**src/rtl/arbitro_memoria_if.sv**
```systemverilog
`default_nettype none
// ==========================================================================
// arbitro_memoria_if : requester handshakes and memory bus of the arbiter
// Rev 1.0
// ==========================================================================
interface arbitro_memoria_if #(
  parameter int unsigned DW = 8,
  parameter int unsigned AW = 8
);
  logic          req0;
  logic          we0;
  logic [AW-1:0] dir0;
  logic [DW-1:0] din0;
  logic          ack0;

  logic          req1;
  logic          we1;
  logic [AW-1:0] dir1;
  logic [DW-1:0] din1;
  logic          ack1;

  logic          err;
  logic [DW-1:0] dato_rd;
  logic          busy;

  logic [AW-1:0] mem_dir;
  logic [DW-1:0] mem_din;
  logic          mem_en;
  logic          mem_we;
  logic [DW-1:0] mem_dato;

  // Arbiter side
  modport slave (
    input  req0, we0, dir0, din0,
    input  req1, we1, dir1, din1,
    input  mem_dato,
    output ack0, ack1, err, dato_rd, busy,
    output mem_dir, mem_din, mem_en, mem_we
  );

  // Requesters plus memory side
  modport master (
    output req0, we0, dir0, din0,
    output req1, we1, dir1, din1,
    output mem_dato,
    input  ack0, ack1, err, dato_rd, busy,
    input  mem_dir, mem_din, mem_en, mem_we
  );
endinterface
`default_nettype wire

```
**src/rtl/arbitro_memoria.sv**
```systemverilog
`default_nettype none
// ==========================================================================
// arbitro_memoria : round-robin sequencer sharing one single-port memory
// between two requesters.  Rev 1.0
// ==========================================================================
module arbitro_memoria #(
  parameter int unsigned DW    = 8,
  parameter int unsigned AW    = 8,
  parameter int unsigned DEPTH = 11
) (
  input  logic             clk,
  input  logic             rst_n,
  arbitro_memoria_if.slave bus
);

  typedef enum logic [1:0] {
    IDLE    = 2'd0,
    ACCESS  = 2'd1,
    CAPTURE = 2'd2,
    DONE    = 2'd3
  } state_t;

  // One extra bit so a DEPTH equal to 2**AW still compares correctly
  localparam logic [AW:0] DEPTH_LIM = DEPTH[AW:0];

  state_t        state, state_nx;
  logic          prio, prio_nx;
  logic          owner, owner_nx;
  logic          cmd_we, we_nx;
  logic          cmd_oor, oor_nx;
  logic          ack0_q, ack0_nx;
  logic          ack1_q, ack1_nx;
  logic          err_q, err_nx;
  logic [DW-1:0] dato_q, dato_nx;
  logic          busy_q, busy_nx;
  logic [AW-1:0] mdir_q, mdir_nx;
  logic [DW-1:0] mdin_q, mdin_nx;
  logic          men_q, men_nx;
  logic          mwe_q, mwe_nx;

  logic          any_req;
  logic          grant_id;
  logic          sel_we;
  logic [AW-1:0] sel_dir;
  logic [DW-1:0] sel_din;
  logic          sel_oor;

  assign any_req  = bus.req0 | bus.req1;
  assign grant_id = (bus.req0 & bus.req1) ? prio : bus.req1;
  assign sel_we   = grant_id ? bus.we1  : bus.we0;
  assign sel_dir  = grant_id ? bus.dir1 : bus.dir0;
  assign sel_din  = grant_id ? bus.din1 : bus.din0;
  assign sel_oor  = ({1'b0, sel_dir} >= DEPTH_LIM);

  always_ff @(posedge clk or negedge rst_n) begin
    if (!rst_n) begin
      state   <= IDLE;
      prio    <= 1'b0;
      owner   <= 1'b0;
      cmd_we  <= 1'b0;
      cmd_oor <= 1'b0;
      ack0_q  <= 1'b0;
      ack1_q  <= 1'b0;
      err_q   <= 1'b0;
      dato_q  <= '0;
      busy_q  <= 1'b0;
      mdir_q  <= '0;
      mdin_q  <= '0;
      men_q   <= 1'b0;
      mwe_q   <= 1'b0;
    end else begin
      state   <= state_nx;
      prio    <= prio_nx;
      owner   <= owner_nx;
      cmd_we  <= we_nx;
      cmd_oor <= oor_nx;
      ack0_q  <= ack0_nx;
      ack1_q  <= ack1_nx;
      err_q   <= err_nx;
      dato_q  <= dato_nx;
      busy_q  <= busy_nx;
      mdir_q  <= mdir_nx;
      mdin_q  <= mdin_nx;
      men_q   <= men_nx;
      mwe_q   <= mwe_nx;
    end
  end

  always_comb begin
    state_nx = state;
    prio_nx  = prio;
    owner_nx = owner;
    we_nx    = cmd_we;
    oor_nx   = cmd_oor;
    ack0_nx  = 1'b0;
    ack1_nx  = 1'b0;
    err_nx   = 1'b0;
    dato_nx  = dato_q;
    busy_nx  = busy_q;
    mdir_nx  = mdir_q;
    mdin_nx  = mdin_q;
    men_nx   = 1'b0;
    mwe_nx   = 1'b0;
    case (state)
      IDLE: begin
        if (any_req) begin
          owner_nx = grant_id;
          prio_nx  = ~grant_id;
          we_nx    = sel_we;
          oor_nx   = sel_oor;
          busy_nx  = 1'b1;
          state_nx = ACCESS;
          // Out-of-range commands never touch the memory bus
          if (!sel_oor) begin
            men_nx  = 1'b1;
            mwe_nx  = sel_we;
            mdir_nx = sel_dir;
            mdin_nx = sel_din;
          end
        end
      end
      ACCESS: state_nx = CAPTURE;
      CAPTURE: begin
        if (!cmd_we && !cmd_oor) begin
          dato_nx = bus.mem_dato;
        end
        ack0_nx  = ~owner;
        ack1_nx  = owner;
        err_nx   = cmd_oor;
        state_nx = DONE;
      end
      DONE: begin
        busy_nx  = 1'b0;
        state_nx = IDLE;
      end
      default: state_nx = IDLE;
    endcase
  end

  assign bus.ack0    = ack0_q;
  assign bus.ack1    = ack1_q;
  assign bus.err     = err_q;
  assign bus.dato_rd = dato_q;
  assign bus.busy    = busy_q;
  assign bus.mem_dir = mdir_q;
  assign bus.mem_din = mdin_q;
  assign bus.mem_en  = men_q;
  assign bus.mem_we  = mwe_q;

endmodule
`default_nettype wire

```
**src/flat_wrapper.sv**
```systemverilog
// flat-port wrapper written by rule: the top's interface ports become plain ports
module arbitro_memoria_flat 
#(
  parameter int unsigned DW    = 8,
  parameter int unsigned AW    = 8,
  parameter int unsigned DEPTH = 11
)
  (clk, rst_n, bus_req0, bus_we0, bus_dir0, bus_din0, bus_req1, bus_we1, bus_dir1, bus_din1, bus_mem_dato, bus_ack0, bus_ack1, bus_err, bus_dato_rd, bus_busy, bus_mem_dir, bus_mem_din, bus_mem_en, bus_mem_we);
  arbitro_memoria_if #(.DW(DW), .AW(AW)) bus_i ();
  input  logic clk;
  input  logic rst_n;
  input wire logic [$bits(bus_i.req0)-1:0] bus_req0;
  input wire logic [$bits(bus_i.we0)-1:0] bus_we0;
  input wire logic [$bits(bus_i.dir0)-1:0] bus_dir0;
  input wire logic [$bits(bus_i.din0)-1:0] bus_din0;
  input wire logic [$bits(bus_i.req1)-1:0] bus_req1;
  input wire logic [$bits(bus_i.we1)-1:0] bus_we1;
  input wire logic [$bits(bus_i.dir1)-1:0] bus_dir1;
  input wire logic [$bits(bus_i.din1)-1:0] bus_din1;
  input wire logic [$bits(bus_i.mem_dato)-1:0] bus_mem_dato;
  output wire logic [$bits(bus_i.ack0)-1:0] bus_ack0;
  output wire logic [$bits(bus_i.ack1)-1:0] bus_ack1;
  output wire logic [$bits(bus_i.err)-1:0] bus_err;
  output wire logic [$bits(bus_i.dato_rd)-1:0] bus_dato_rd;
  output wire logic [$bits(bus_i.busy)-1:0] bus_busy;
  output wire logic [$bits(bus_i.mem_dir)-1:0] bus_mem_dir;
  output wire logic [$bits(bus_i.mem_din)-1:0] bus_mem_din;
  output wire logic [$bits(bus_i.mem_en)-1:0] bus_mem_en;
  output wire logic [$bits(bus_i.mem_we)-1:0] bus_mem_we;
  assign bus_i.req0 = bus_req0;
  assign bus_i.we0 = bus_we0;
  assign bus_i.dir0 = bus_dir0;
  assign bus_i.din0 = bus_din0;
  assign bus_i.req1 = bus_req1;
  assign bus_i.we1 = bus_we1;
  assign bus_i.dir1 = bus_dir1;
  assign bus_i.din1 = bus_din1;
  assign bus_i.mem_dato = bus_mem_dato;
  assign bus_ack0 = bus_i.ack0;
  assign bus_ack1 = bus_i.ack1;
  assign bus_err = bus_i.err;
  assign bus_dato_rd = bus_i.dato_rd;
  assign bus_busy = bus_i.busy;
  assign bus_mem_dir = bus_i.mem_dir;
  assign bus_mem_din = bus_i.mem_din;
  assign bus_mem_en = bus_i.mem_en;
  assign bus_mem_we = bus_i.mem_we;
  arbitro_memoria #(.DW(DW), .AW(AW), .DEPTH(DEPTH)) u_core (.clk(clk), .rst_n(rst_n), .bus(bus_i));
endmodule
```
**config.mk**
```make
export PLATFORM = ihp-sg13g2
export DESIGN_NAME = arbitro_memoria_flat
export DESIGN_NICKNAME = d
export VERILOG_FILES = /design/src/rtl/arbitro_memoria_if.sv /design/src/rtl/arbitro_memoria.sv /design/src/flat_wrapper.sv
export SDC_FILE = /design/constraint.sdc
export NUM_CORES = 1
export LEC_CHECK = 0
export ABC_AREA = 1
export ABC_CLOCK_PERIOD_IN_PS = 1400
export BUFFER_PORTS_ARGS = -buffer_cell sg13g2_buf_2
export CORE_MARGIN = 20
export CORE_UTILIZATION = 48
export DETAILED_ROUTE_END_ITERATION = 6
export PLACE_DENSITY_LB_ADDON = 0.3
export SLEW_MARGIN = 30
export SYNTH_ARGS = -nofsm -noshare
export SYNTH_HDL_FRONTEND = slang
export SYNTH_SLANG_ARGS = --single-unit
```
**constraint.sdc**
```tcl
create_clock -name clk -period 1.4 [get_ports clk]
set_input_delay 0.07 -clock clk [delete_from_list [all_inputs] [get_ports clk]]
set_output_delay 0.07 -clock clk [all_outputs]
set_load 0.01 [all_outputs]
```
==> results.py <==
metrics = {
    "routing": {
        "drt_iter0_drc": 32,
        "ant_nets": 0,
        "metal4_length_um": 42,
        "wirelength_metal2_um": 3230,
        "first_pass_iters": 4,
        "wl_per_cell_um": 23.5,
        "drc": 0,
        "vias": 1343,
        "drt_wl_total_um": 6160,
        "wl_metal3_um": 2880,
        "vias_per_cell": 5.13,
    },
    "grt": {
        "grt_overflow": 0,
        "grt_pass1_wl_um": 9380,
        "grt_use_metal2_pct": 15.1,
        "grt_pass1_vias": 1443,
        "grt_max_degree": 9,
        "metal3_usage_pct": 10.5,
        "globalRouteTotalUtil_pct": 6.27,
        "gr-usage-metal4_pct": 0,
        "antenna_found_initial": 0,
        "top_usage_layer": "Metal2",
    },
    "finish": {
        "final_cell_mix": "buf_2 (78), nand2_1 (39), dfrbpq_1 (36)",
        "num_antenna_cells": 0,
        "layout_commonest_cell": "buf_2",
        "area_delta_synth_final_pct": 32.1,
        "nNetsFinal": 306,
        "drive_gt1_share_pct": 36.3,
        "fillers": 310,
        "final_util_pct": 66.2,
    },
    "yosys": {
        "yosys_warnings": 1,
        "synth_area_um2": 2950,
        "synth.avg_cell_area_um2": 18.3,
        "synthXorXnorAreaFrac_pct": 0,
        "yosysSeqAreaShare_pct": 59.8,
        "ys_seq_elements": 36,
        "synth-simple-area-share_pct": 22.0,
        "synth_compound_area_share_pct": 3.38,
        "syn_inst": 161,
        "synth.net_count": 207,
        "synth_comb_area_leader": "simple AND/OR/NAND/NOR gates",
        "ys_types": 21,
        "synthMuxAreaShare_pct": 10.5,
    },
    "power": {
        "p_leak_nw": 145,
        "power_mw": 3.20,
        "swShare_pct": 21.7,
        "power_density_nw_per_um2": 822,
        "p_clk_share_pct": 14.8,
        "seqPwrFrac_pct": 61.8,
        "ir_drop_mv": 5.55,
        "combPwrFrac_pct": 23.3,
        "intPower_mw": 2.51,
        "p_sw_uw": 694,
    },
    "cts": {
        "hold_buffers": 0,
        "cts_made_buffers": 9,
        "cts_tree": "done",
        "cts_sinks": 36,
        "clk_path_buf_depth": 2,
        "cts-root-buf": "buf_4",
        "clk_latency_ps": 220,
        "htreeDepth": 3,
        "path_clk_slew_ps": 40,
    },
    "place": {
        "dpl.hpwl_um": 4940,
        "io_buffers": 75,
        "gp_congestion": 0.573,
    },
    "timing": {
        "setup_viol": 0,
        "period_minus_slack_ps": 1240,
        "rsz0062_at_grt": "false",
        "finalMaxSlewViolations": 0,
        "drv_fanout": 0,
        "clock_skew_ps": 1.04,
        "period_share_pct": 88.5,
        "relSlewSlack_pct": 90.8,
        "tns_ps": 0,
        "timing.fmax_mhz": 807,
        "tightest_slew_ps": 230,
        "final_hold_viol_count": 0,
    },
    "flow_run": {
        "cap_violations": 0,
    },
    "setup_path": {
        "r2r_slack_ps": 160,
        "r2r_cells": 12,
        "critPathLaunch": "u_core.prio$_DFFE_PN0P_",
        "cpMostUsedCell": "nand2_1",
        "worstSetupPathType": "flip-flop to flip-flop",
        "path_buf_inv": 4,
        "reg2reg_to": "u_core.bus.mem_din[1]$_DFFE_PN0P_",
        "cp_slowest_stage_delay_ps": 190,
        "rr_startpoint": "u_core.prio$_DFFE_PN0P_",
        "path_cells": "inv_2 > nand2_2 > nand2_2 > buf_4 > nand2b_1 > o21ai_1 > nand2_1 > nand2_1 > buf_2 > buf_8 > nand3_1 > nand2_1",
        "cp_slowest_cell": "dfrbpq_1",
        "start_kind": "flip-flop",
        "worstSetupEndpointType": "flip-flop",
        "cp_top_family": "simple AND/OR/NAND/NOR gates",
        "required_ps": 1500,
        "crit_fanout": 8,
        "cp.arrival_ps": 1340,
    },
    "outcome": {
        "status": "complete, no violations",
    },
    "floorplan": {
        "pin_count": 76,
        "coreArea_um2": 5880,
        "die_h_um": 118,
        "initial_utilization_pct": 50.2,
        "nWellTaps": 0,
        "dieArea_um2": 14000,
        "fp-row-count": 20,
        "die_w_um": 118,
    },
    "min_path": {
        "min-delay-path-class": "input port to asynchronous set/reset pin",
    },
}
## flip-flops by register name, indices dropped and copies added, names as in the netlist
name	flops
u_core.bus.ack0	1
u_core.bus.ack1	1
u_core.bus.busy	1
u_core.bus.dato_rd	8
u_core.bus.err	1
u_core.bus.mem_din	8
u_core.bus.mem_dir	8
u_core.bus.mem_en	1
u_core.bus.mem_we	1
u_core.cmd_oor	1
u_core.cmd_we	1
u_core.owner	1
u_core.prio	1
u_core.state	2
## synth_stat cells, drive strengths merged
master	instances	area [µm²]
nand2b	4	36.3
a22oi	1	10.8
nor2b	4	36.3
o21ai	3	27.2
buf	6	54.4
and2	1	9.07
a21o	2	25.4
nand3	17	154
nor2	9	68.9
nand3b	1	12.7
dfrbpq	36	1760
inv	13	72.6
mux2	17	308
a21oi	4	36.3
nand2	42	316
nor3	1	16.3
## layer usage
layer	up-vias	share of wire, %
Metal5	-	0
Metal4	0	0.68
Metal3	13	47
Metal2	575	53
Metal1	755	-
## area by class of cell
class                      instances  area [µm²]  area share, %
clock buffer                       9         131           3.36
clock inverter                     4        21.8          0.559
inverter                          13        72.6           1.86
multi-input combinational        106        1060           27.2
sequential                        36        1760           45.3
timing repair buffer              94         847           21.8
## power by group through the flow
stage               logic, mW  registers [mW]  clock network [mW]
floorplan               0.330            2.04                   0
global placement        0.737            1.98                   0
detailed placement      0.739            1.99                   0
CTS                     0.750            1.98               0.489
global route            0.833            2.01               0.529
finish                  0.747            1.98               0.474
## repair_timing
| action | in CTS | in global routing |
|---|---|---|
| setup buffers | 0 | 3 |
| setup endpoints to repair | 0 | 11 |
| resized for setup | 0 | 5 |
## kinds of logic (layout without fill, tap and decap cells)
kind of cell | count (synthesis) | after routing
compound gates | 10 | 10
simple gates | 79 | 79
mux | 17 | 17
buf+inv | 19 | 120
flops | 36 | 36
## how the worst max path moves through the flow
stage,endpoint,slack [ps],depth (start not counted)
CTS,u_core.bus.mem_din[1]$_DFFE_PN0P_,30,11
global placement,u_core.bus.mem_dir[7]$_DFFE_PN0P_,170,11
global route,u_core.bus.mem_dir[1]$_DFFE_PN0P_,10,12
finish,u_core.bus.mem_din[1]$_DFFE_PN0P_,160,12
floorplan,u_core.bus.mem_din[0]$_DFFE_PN0P_,300,12
detailed placement,u_core.bus.mem_din[1]$_DFFE_PN0P_,80,11
## metrics by stage
step	hold slack, ps	setup slack, ps	std cells	area, µm²
finish	48.1	160	262	3890
detailed placement	237	82.2	246	3690
CTS	37.1	35.0	259	3850
global placement	238	172	246	3690
global route	21.9	13.4	262	3890
floorplan	167	302	161	2950
## worst reg2reg max path, stage by stage (launching register included)
cell and delay, ps:
dfrbpq_1 190, inv_2 40, nand2_2 80, nand2_2 80
buf_4 130, nand2b_1 60, o21ai_1 60, nand2_1 80
nand2_1 60, buf_2 110, buf_8 90, nand3_1 100
nand2_1 60
Note: power is estimated with default switching activity, not from simulation.
